$ cat src/rtl/bubble_sort_ctrl_pkg.sv
// Shared types and width helpers for the bubble-sort controller slice.
package sort_pkg;

  typedef enum logic [1:0] {S_LOAD, S_SORT, S_DRAIN} sort_state_t;

  // Width of an index into an n-entry array (at least one bit).
  function automatic int idx_width(input int n);
    return (n < 2) ? 1 : $clog2(n);
  endfunction

  // Width able to hold the worst-case swap total n*(n-1)/2.
  function automatic int cnt_width(input int n);
    return $clog2(n * (n - 1) / 2 + 1);
  endfunction

endpackage

$ cat src/rtl/bubble_sort_ctrl_if.sv
// Load/drain stream and status bundle between the sorter and its producer/consumer.
interface bubble_sort_ctrl_if #(
  parameter int DATA_WIDTH = 8,
  parameter int NUM_ELEMS  = 8
);
  import sort_pkg::*;

  localparam int CW = cnt_width(NUM_ELEMS);

  logic                  in_valid;
  logic [DATA_WIDTH-1:0] in_data;
  logic                  in_ready;
  logic                  out_valid;
  logic [DATA_WIDTH-1:0] out_data;
  logic                  out_last;
  logic                  out_ready;
  logic                  busy;
  logic                  done;
  logic [CW-1:0]         swap_cnt;

  modport slave (
    input  in_valid, in_data, out_ready,
    output in_ready, out_valid, out_data, out_last, busy, done, swap_cnt
  );

  modport master (
    output in_valid, in_data, out_ready,
    input  in_ready, out_valid, out_data, out_last, busy, done, swap_cnt
  );

endinterface

$ cat src/rtl/bubble_sort_ctrl_datapath.sv
// Combinational compare-swap unit: orders a pair ascending, strict greater-than so
// equal words keep their order.
module Datapath #(
  parameter int DATA_WIDTH = 8
) (
  input  logic                  clk,
  input  logic                  reset,
  input  logic [DATA_WIDTH-1:0] data1,
  input  logic [DATA_WIDTH-1:0] data2,
  output logic                  swap,
  output logic [DATA_WIDTH-1:0] swap_data1,
  output logic [DATA_WIDTH-1:0] swap_data2
);

  // Clock and reset are carried for a future pipelined variant; nothing uses them yet.
  logic w_unused;
  assign w_unused = ^{clk, reset};

  assign swap       = (data1 > data2);
  assign swap_data1 = swap ? data2 : data1;
  assign swap_data2 = swap ? data1 : data2;

endmodule

$ cat src/rtl/bubble_sort_ctrl.sv
// In-place bubble sort of one NUM_ELEMS batch: stream in, sort ascending with
// early exit, stream out. One batch in flight.
module bubble_sort_ctrl
  import sort_pkg::*;
#(
  parameter int DATA_WIDTH = 8,
  parameter int NUM_ELEMS  = 8
) (
  input  logic               clk,
  input  logic               reset,
  bubble_sort_ctrl_if.slave  bus
);

  localparam int IW = idx_width(NUM_ELEMS);
  localparam int CW = cnt_width(NUM_ELEMS);
  localparam logic [IW-1:0] LAST_IDX  = IW'(NUM_ELEMS - 1);
  localparam logic [IW-1:0] FIRST_LIM = IW'(NUM_ELEMS - 2);

  sort_state_t r_state, w_state_nxt;

  logic [DATA_WIDTH-1:0] r_mem [NUM_ELEMS];
  logic [IW-1:0]         r_wr_idx;
  logic [IW-1:0]         r_rd_idx;
  logic [IW-1:0]         r_j;
  logic [IW-1:0]         r_pass;
  logic                  r_pass_swapped;
  logic [CW-1:0]         r_swap_cnt;
  logic                  r_done;

  logic [IW-1:0]         w_j_p1;
  logic [IW-1:0]         w_limit;
  logic                  w_end_pass;
  logic                  w_sort_exit;
  logic                  w_swap;
  logic [DATA_WIDTH-1:0] w_data1;
  logic [DATA_WIDTH-1:0] w_data2;
  logic [DATA_WIDTH-1:0] w_swap_data1;
  logic [DATA_WIDTH-1:0] w_swap_data2;
  logic                  w_in_ready;
  logic                  w_out_valid;
  logic                  w_busy;
  logic                  w_load_hs;
  logic                  w_drain_hs;
  logic                  w_rd_last;

  assign w_j_p1     = r_j + IW'(1);
  assign w_limit    = FIRST_LIM - r_pass;
  assign w_end_pass = (r_j == w_limit);
  // The current compare counts toward "this pass swapped", so a swap on the last
  // pair of a pass still forces another pass.
  assign w_sort_exit = w_end_pass && (!(r_pass_swapped || w_swap) || (w_limit == '0));

  assign w_data1 = r_mem[r_j];
  assign w_data2 = r_mem[w_j_p1];

  Datapath #(
    .DATA_WIDTH (DATA_WIDTH)
  ) u_datapath (
    .clk        (clk),
    .reset      (reset),
    .data1      (w_data1),
    .data2      (w_data2),
    .swap       (w_swap),
    .swap_data1 (w_swap_data1),
    .swap_data2 (w_swap_data2)
  );

  always_ff @(posedge clk or posedge reset) begin
    if (reset) begin
      r_state <= S_LOAD;
    end else begin
      r_state <= w_state_nxt;
    end
  end

  always_comb begin
    w_state_nxt = r_state;
    w_in_ready  = 1'b0;
    w_out_valid = 1'b0;
    w_busy      = 1'b0;
    case (r_state)
      S_LOAD: begin
        w_in_ready = 1'b1;
        if (bus.in_valid && (r_wr_idx == LAST_IDX)) begin
          w_state_nxt = S_SORT;
        end
      end
      S_SORT: begin
        w_busy = 1'b1;
        if (w_sort_exit) begin
          w_state_nxt = S_DRAIN;
        end
      end
      S_DRAIN: begin
        w_busy      = 1'b1;
        w_out_valid = 1'b1;
        if (bus.out_ready && (r_rd_idx == LAST_IDX)) begin
          w_state_nxt = S_LOAD;
        end
      end
      default: begin
        w_state_nxt = S_LOAD;
      end
    endcase
  end

  assign w_load_hs  = bus.in_valid && w_in_ready;
  assign w_drain_hs = w_out_valid && bus.out_ready;
  assign w_rd_last  = w_out_valid && (r_rd_idx == LAST_IDX);

  always_ff @(posedge clk or posedge reset) begin
    if (reset) begin
      for (int i = 0; i < NUM_ELEMS; i++) begin
        r_mem[i] <= '0;
      end
      r_wr_idx       <= '0;
      r_rd_idx       <= '0;
      r_j            <= '0;
      r_pass         <= '0;
      r_pass_swapped <= 1'b0;
      r_swap_cnt     <= '0;
      r_done         <= 1'b0;
    end else begin
      r_done <= w_drain_hs && w_rd_last;
      case (r_state)
        S_LOAD: begin
          if (w_load_hs) begin
            r_mem[r_wr_idx] <= bus.in_data;
            if (r_wr_idx == LAST_IDX) begin
              r_wr_idx       <= '0;
              r_j            <= '0;
              r_pass         <= '0;
              r_pass_swapped <= 1'b0;
              r_swap_cnt     <= '0;
            end else begin
              r_wr_idx <= r_wr_idx + IW'(1);
            end
          end
        end
        S_SORT: begin
          r_mem[r_j]    <= w_swap_data1;
          r_mem[w_j_p1] <= w_swap_data2;
          if (w_swap) begin
            r_pass_swapped <= 1'b1;
            r_swap_cnt     <= r_swap_cnt + CW'(1);
          end
          if (w_sort_exit) begin
            r_rd_idx <= '0;
          end else if (w_end_pass) begin
            r_pass         <= r_pass + IW'(1);
            r_j            <= '0;
            r_pass_swapped <= 1'b0;
          end else begin
            r_j <= w_j_p1;
          end
        end
        S_DRAIN: begin
          if (w_drain_hs) begin
            r_rd_idx <= w_rd_last ? '0 : (r_rd_idx + IW'(1));
          end
        end
        default: begin
        end
      endcase
    end
  end

  assign bus.in_ready  = w_in_ready;
  assign bus.out_valid = w_out_valid;
  assign bus.out_data  = r_mem[r_rd_idx];
  assign bus.out_last  = w_rd_last;
  assign bus.busy      = w_busy;
  assign bus.done      = r_done;
  assign bus.swap_cnt  = r_swap_cnt;

endmodule
$ cat src/flat_wrapper.sv
// flat-port wrapper written by rule: the top's interface ports become plain ports
module bubble_sort_ctrl_flat import sort_pkg::*;
#(
  parameter int DATA_WIDTH = 8,
  parameter int NUM_ELEMS  = 8
)
  (clk, reset, bus_in_valid, bus_in_data, bus_out_ready, bus_in_ready, bus_out_valid, bus_out_data, bus_out_last, bus_busy, bus_done, bus_swap_cnt);
  bubble_sort_ctrl_if #(.DATA_WIDTH(DATA_WIDTH), .NUM_ELEMS(NUM_ELEMS)) bus_i ();
  input  logic clk;
  input  logic reset;
  input wire logic [$bits(bus_i.in_valid)-1:0] bus_in_valid;
  input wire logic [$bits(bus_i.in_data)-1:0] bus_in_data;
  input wire logic [$bits(bus_i.out_ready)-1:0] bus_out_ready;
  output wire logic [$bits(bus_i.in_ready)-1:0] bus_in_ready;
  output wire logic [$bits(bus_i.out_valid)-1:0] bus_out_valid;
  output wire logic [$bits(bus_i.out_data)-1:0] bus_out_data;
  output wire logic [$bits(bus_i.out_last)-1:0] bus_out_last;
  output wire logic [$bits(bus_i.busy)-1:0] bus_busy;
  output wire logic [$bits(bus_i.done)-1:0] bus_done;
  output wire logic [$bits(bus_i.swap_cnt)-1:0] bus_swap_cnt;
  assign bus_i.in_valid = bus_in_valid;
  assign bus_i.in_data = bus_in_data;
  assign bus_i.out_ready = bus_out_ready;
  assign bus_in_ready = bus_i.in_ready;
  assign bus_out_valid = bus_i.out_valid;
  assign bus_out_data = bus_i.out_data;
  assign bus_out_last = bus_i.out_last;
  assign bus_busy = bus_i.busy;
  assign bus_done = bus_i.done;
  assign bus_swap_cnt = bus_i.swap_cnt;
  bubble_sort_ctrl #(.DATA_WIDTH(DATA_WIDTH), .NUM_ELEMS(NUM_ELEMS)) u_core (.clk(clk), .reset(reset), .bus(bus_i));
endmodule
$ cat config.mk
export PLATFORM = asap7
export DESIGN_NAME = bubble_sort_ctrl_flat
export DESIGN_NICKNAME = d
export VERILOG_FILES = /design/src/rtl/bubble_sort_ctrl_pkg.sv /design/src/rtl/bubble_sort_ctrl_if.sv /design/src/rtl/bubble_sort_ctrl_datapath.sv /design/src/rtl/bubble_sort_ctrl.sv /design/src/flat_wrapper.sv
export SDC_FILE = /design/constraint.sdc
export NUM_CORES = 1
export LEC_CHECK = 0
export BUFFER_PORTS_ARGS = -buffer_cell BUFx2_ASAP7_75t_R
export CAP_MARGIN = 20
export CORE_UTILIZATION = 57
export CORNER = BC
export DETAILED_ROUTE_END_ITERATION = 16
export GPL_ROUTABILITY_DRIVEN = 0
export HOLD_SLACK_MARGIN = 6.0
export PLACE_DENSITY_LB_ADDON = 0.12
export SYNTH_ARGS = -nofsm -noshare
export SYNTH_HDL_FRONTEND = slang
export SYNTH_SLANG_ARGS = --single-unit
export TNS_END_PERCENT = 10
$ cat constraint.sdc
# times in ps, capacitances in fF
create_clock -name clk -period 339 [get_ports clk]
set_clock_uncertainty 15 [all_clocks]
set_input_delay 50.85 -clock clk [delete_from_list [all_inputs] [get_ports clk]]
set_output_delay 50.85 -clock clk [all_outputs]
set_load 2 [all_outputs]
==> out/qor.yml, run 1 <==
status: "complete, but fails checks"
violations: "negative setup slack"
fin_crit_sh: 1.21
finalNetCount: 1323
worstPathRequired_ps: 362
fillCellCount: 1215
seqCellArea_um2: 32.2
fin_util: 0.700
grt_pass1_wl_um: 5370
core-area_um2: 213
clkSinkCount: 85
layout_min_cycle_time_ps: 410
cts_made_buffers: 9
m2_length_um: 1240
routedWlPerCell_um: 2.52
syn_area_um2: 123
grt_start_max_net_pins: 55
start_kind: "flop"
detailroute.via_count: 11586
drv_slew: 0
rows: 54
synth_cell_type_count: 41
synth.avg_cell_area_um2: 0.117
vias_per_cell: 8.14
netlist.area_leader.share: 0.262
die_w_um: 16.7
detail_route.wirelength_um: 3590
io_pins: 30
clockRootBuffer: "BUFx4"
netlist_instances: 1048
synth_area_leaders: "DFFASRHQNx1, AO21x1, OA211x2"
worst_slack_ps: -71.5
setup_viol: 77
grt.m4_usage: 0.0496
synthFlopType: "DFFASRHQNx1"
top_usage_layer: "M2"
grt_usage: 0.153
max_freq_mhz: 2440
drcViolationCount: 0
die_area_um2: 278
num_antenna_cells: 0
clkLatencyLatePin_ps: 54
critPathMaxFanout: 23
end_kind: "flop"
clockBufferDepth: 2
cp.arrival_ps: 434
layout-drive-gt1-share: 0.375
syn_to_final_growth_pct: 21.7
hold_viol: 0
ys_seq_elements: 85
yosys.area.top_type: "DFFASRHQNx1"
initial_core_util: 0.576
async_flop_share: 1.00
drt_iter0_markers: 383
cts.htree.levels: 3
grt_pass1_vias: 9864
grt_overflow_total: 0
port_buffers: 29
worstSetupPathType: "flop to flop"
max_cap_violations: 0
wl_m4_um: 587
rsz0062_at_grt: "yes"
hold_slack_ps: 8.79
relSlewSlack: 0.496
synth_seq_area_share: 0.262
hold_path_class: "input port to flop"
grt_use_m3: 0.299
cts_tree: "done"
multi_input_area_um2: 79.6
ant_nets: 0
m3_length_um: 1710
grt_util_m2: 0.376
clk_pin_slew_worst_paths_ps: 25
synth_warnings: 1
dr.pass1.iters: 4
max_slew.worst_pin.slew_ps: 161
dpl.hpwl_um: 2840
die_h_um: 16.7
==> flip-flops by register name (all words and copies together), names as in the netlist <==
name                   count
u_core.r_mem              64
u_core.r_j                 3
u_core.r_state             2
u_core.r_rd_idx            3
u_core.bus.done            1
u_core.r_pass              3
u_core.r_wr_idx            3
u_core.bus.swap_cnt        5
u_core.r_pass_swapped      1
==> metal layers <==
| layer | up-vias | share of wire |
|---|---|---|
| M1 | 4215 | - |
| M2 | 6197 | 0.35 |
| M3 | 1096 | 0.48 |
| M4 | 78 | 0.16 |
| M5 | 0 | 0.015 |
| M6 | 0 | 0 |
| M7 | - | 0 |
==> worst max-delay path, cell delays in order, from the launching register on <==
cell,delay [ps]
DFFASRHQNx1,49
BUFx6f,22
BUFx6f,21
BUFx3,22
OA211x2,22
OR3x1,20
OA21x2,18
XOR2x2,21
OR5x1,31
AO221x1,30
BUFx3,21
AND2x4,18
OR5x1,36
XNOR2x2,25
AND2x2,14
==> layout by cell type (no fill, tap or decap), types with 6 or more instances in the layout <==
master | netlist | final
BUFx3 | 6 | 188
INVx1 | 111 | 109
AO21x1 | 110 | 106
AND3x1 | 86 | 85
DFFASRHQNx1 | 85 | 85
TIEHIx1 | 1 | 85
NAND2x1 | 85 | 82
OA211x2 | 76 | 76
OA21x2 | 72 | 72
OR3x1 | 64 | 64
OAI21x1 | 46 | 46
NOR2x1 | 36 | 36
BUFx2 | 64 | 30
AND2x2 | 31 | 25
BUFx6f | 5 | 24
AND4x1 | 21 | 21
AO32x1 | 21 | 21
AO221x1 | 19 | 19
OR4x1 | 17 | 17
AOI21x1 | 17 | 17
XNOR2x2 | 16 | 16
OR2x2 | 11 | 11
BUFx4 | 0 | 9
AOI211x1 | 7 | 7
OAI22x1 | 7 | 7
AND2x4 | 0 | 6
==> what timing repair did <==
item	in CTS	in global routing
gates resized for setup	8	5
hold buffers	0	1
endpoints found under the hold margin	0	1
endpoints found under the setup margin	73	78
setup buffers	0	5
pin swaps	2	25
==> synth_stat cells (5+ instances only) <==
cell         instances
OR3x1               64
AND2x2              31
INVx1              111
AND3x1              86
AND4x1              21
OA211x2             76
OAI22x1              7
NOR2x1              36
XNOR2x2             16
OR2x2               11
AO221x1             19
OR4x1               17
BUFx2               64
OA21x2              72
AO32x1              21
AO21x1             110
AOI21x1             17
AOI211x1             7
DFFASRHQNx1         85
NAND2x1             85
BUFx3                6
OAI21x1             46
BUFx6f               5
==> cell type report <==
type,instances,share of cell area
multi-input cells,772,0.533
repair buffers,246,0.155
clock buffers,9,0.00615
well taps,108,0.0211
inverters,112,0.0331
clock inverters,7,0.0110
tie cells,85,0.0249
flip-flops and latches,85,0.216
==> final timing paths <==
kind / start / end / slack (ps) / cells past startpoint
setup / recovery: u_core.r_j[1]$_DFFE_PP0P_ / u_core.bus.swap_cnt[3]$_DFFE_PP0P_ / -71 / 14
hold / removal: bus_out_ready / u_core.r_rd_idx[1]$_DFFE_PP0P_ / 9 / 3
setup reg to reg: u_core.r_j[1]$_DFFE_PP0P_ / u_core.bus.swap_cnt[3]$_DFFE_PP0P_ / -71 / 14
hold reg to reg: u_core.r_mem[5]$_DFFE_PP0P_ / u_core.r_mem[5]$_DFFE_PP0P_ / 35 / 2
max in group asynchronous: reset / u_core.r_mem[29]$_DFFE_PP0P_ / 222 / 4
min in group asynchronous: reset / u_core.r_mem[47]$_DFFE_PP0P_ / 14 / 3
==> stage by stage <==
stage	std cells	setup TNS, ps	worst slack, ps	cell area, µm²
final	1424	-4298	-71.5	149
after global routing	1424	-4621	-76.5	149
after CTS	1418	-3753	-63.9	149
after global placement	1402	-3347	-56.1	146
after detailed placement	1402	-3487	-58.3	146
after floorplan	1132	-2093	-41.7	127
==> logic make-up (layout without fill, tap and decap cells) <==
| logic type | count (synthesis) | after routing | share of synthesized area |
|---|---|---|---|
| AOI/OAI and AO/OA | 385 | 385 | 0.344 |
| xor gates and xnor gates | 20 | 20 | 0.0261 |
| adders and majority gates | 1 | 1 | 0.00107 |
| buffers and inverters | 190 | 374 | 0.0946 |
| DFF | 85 | 85 | 0.262 |
| other | 1 | 85 | 0.000356 |
| and+or+nand+nor | 366 | 366 | 0.271 |
Power of run 1 is not shown: default switching activity piles up to over one toggle a cycle in this logic, so the estimate is an artifact.
==> run 2: changes to the inputs <==
--- a/config.mk
+++ b/config.mk
@@ -7,7 +7,7 @@
 export LEC_CHECK = 0
 export BUFFER_PORTS_ARGS = -buffer_cell BUFx2_ASAP7_75t_R
 export CAP_MARGIN = 20
-export CORE_UTILIZATION = 57
+export CORE_UTILIZATION = 45
 export CORNER = BC
 export DETAILED_ROUTE_END_ITERATION = 16
 export GPL_ROUTABILITY_DRIVEN = 0
==> run 2 against run 1 <==
Against the previous run:
- the run still ends with negative setup slack unresolved
- first-iteration DRC count is 14% lower
- via count is 2.8% higher
- maximum frequency is 0.35% higher
- die area is 23% higher
- critical path depth is 1 higher
- highest routed layer unchanged
- hold slack worse by 2.1 ps
- register-to-register slack hardly changed
- sequential share of layout area is 0.37 points lower
==> out/qor.yml, run 2 (synthesized netlist as in run 1, its figures left out) <==
status: "complete, but fails checks"
violations: "negative setup slack"
reg2reg_setup_slack_ps: -70
finalNetCount: 1350
fin_util: 0.570
post_dp_cell_area_um2: 146
clockRootBuffer: "BUFx4"
worst-path-buf-inv: 5
max_freq_mhz: 2440
cp.arrival_ps: 431
io_pins: 30
cp.depth: 15
syn_to_final_growth_pct: 23.8
largest_register: "u_core.r_mem"
grt_start_max_net_pins: 86
setup_viol: 74
detail_route.wirelength_um: 3980
critPathMaxFanout: 9
cts_made_buffers: 9
clkLatencyLatePin_ps: 53
largest_register_ffs: 64
grt_overflow_total: 0
rows: 60
grt_pass1_wl_um: 5740
worst_slack_ps: -70.0
grt_usage: 0.135
die_area_um2: 343
routedWlPerCell_um: 2.72
fin_crit_sh: 1.21
hold_slack_ps: 6.69
start_kind: "flop"
drt_iter0_markers: 329
worstPathRequired_ps: 361
drv_slew: 0
crit_family: "compound AO/OA/AOI/OAI gates"
r2r-end: "u_core.r_mem[27]$_DFFE_PP0P_"
crit_chain: "BUFx6f -> BUFx4f -> BUFx3 -> AND3x1 -> OR4x1 -> OAI21x1 -> XNOR2x2 -> OR5x1 -> AO221x2 -> BUFx6f -> NAND2x2 -> BUFx6f -> AO21x1 -> AO32x1 -> AO221x1"
max_stage_delay_ps: 55
rsz0062_at_grt: "yes"
max_slew.worst_pin.slew_ps: 152
port_buffers: 29
clkSinkCount: 85
fin_area_um2: 152
hold_path_class: "input port to async pin"
clk_pin_slew_worst_paths_ps: 25
core-area_um2: 267
final_cell_mix: "BUFx3, INVx1, AO21x1"
crit_path_top_delay_cell: "DFFASRHQNx1"
dr.pass1.iters: 4
layout-drive-gt1-share: 0.386
layout_min_cycle_time_ps: 409
relSlewSlack: 0.525
die_w_um: 18.5
clockBufferDepth: 2
worstSetupPathType: "flop to flop"
cts.htree.levels: 3
die_h_um: 18.5
hold_viol: 0
fillCellCount: 1517
ant_nets: 0
end_kind: "flop"
vias_per_cell: 8.14
drcViolationCount: 0
dpl.hpwl_um: 3040
max_cap_violations: 0
detailroute.via_count: 11908
cts_tree: "done"
post-place-ws_ps: -63.1
final_common_cell: "BUFx3"
crit_top_cell: "BUFx6f"
grt_pass1_vias: 9821
timing.rr.start: "u_core.r_j[0]$_DFFE_PP0P_"
initial_core_util: 0.460
num_antenna_cells: 0
rr_worst_depth: 15
==> run 2: how the worst max path moves through the flow <==
stage	from	end	slack, ps
3_5_place_dp	u_core.r_j[1]$_DFFE_PP0P_	u_core.r_mem[4]$_DFFE_PP0P_	-63
5_1_grt	u_core.r_j[1]$_DFFE_PP0P_	u_core.r_mem[27]$_DFFE_PP0P_	-75
4_1_cts	u_core.r_j[1]$_DFFE_PP0P_	u_core.r_mem[19]$_DFFE_PP0P_	-62
2_1_floorplan	u_core.r_j[1]$_DFFE_PP0P_	u_core.r_mem[49]$_DFFE_PP0P_	-42
6_report	u_core.r_j[0]$_DFFE_PP0P_	u_core.r_mem[27]$_DFFE_PP0P_	-70
3_3_place_gp	u_core.r_j[1]$_DFFE_PP0P_	u_core.r_mem[4]$_DFFE_PP0P_	-60
==> run 2: final cells by class <==
| cell class | instances | area, µm² | area share |
|---|---|---|---|
| Sequential cell | 85 | 32.2 | 0.212 |
| Clock buffer | 10 | 1.15 | 0.00757 |
| Inverter | 112 | 4.94 | 0.0325 |
| Tap cell | 120 | 3.50 | 0.0230 |
| Timing Repair Buffer | 273 | 25.8 | 0.170 |
| Multi-Input combinational cell | 772 | 79.6 | 0.524 |
| Clock inverter | 6 | 1.06 | 0.00700 |
| Tie cell | 85 | 3.72 | 0.0244 |
==> run 2: metal layers <==
metal	global-route usage	wire, µm
M3	0.263	1880
M4	0.0322	520
M2	0.345	1510
M6	0	0
M7	0	0
M5	0.0208	70
==> run 2: timing repair <==
action	4_1_cts	5_1_grt
resized for setup	27	2
endpoints found under the setup margin	73	73
hold buffers	0	1
setup buffers	17	8
cloned	2	1
hold endpoints to repair	0	1
pin swaps	48	11
==> run 2: stage by stage <==
stage,std cells,setup TNS (ps)
3_5_place_dp,1419,-3817
2_1_floorplan,1132,-2093
5_1_grt,1463,-4862
4_1_cts,1454,-3865
3_3_place_gp,1419,-3647
6_report,1463,-4445
==> run 2: tightest hold or removal path, stage by stage <==
cell and delay, ps:
BUFx2 11, INVx2 5, BUFx6f 33
Power of run 2 is left out for the same reason.
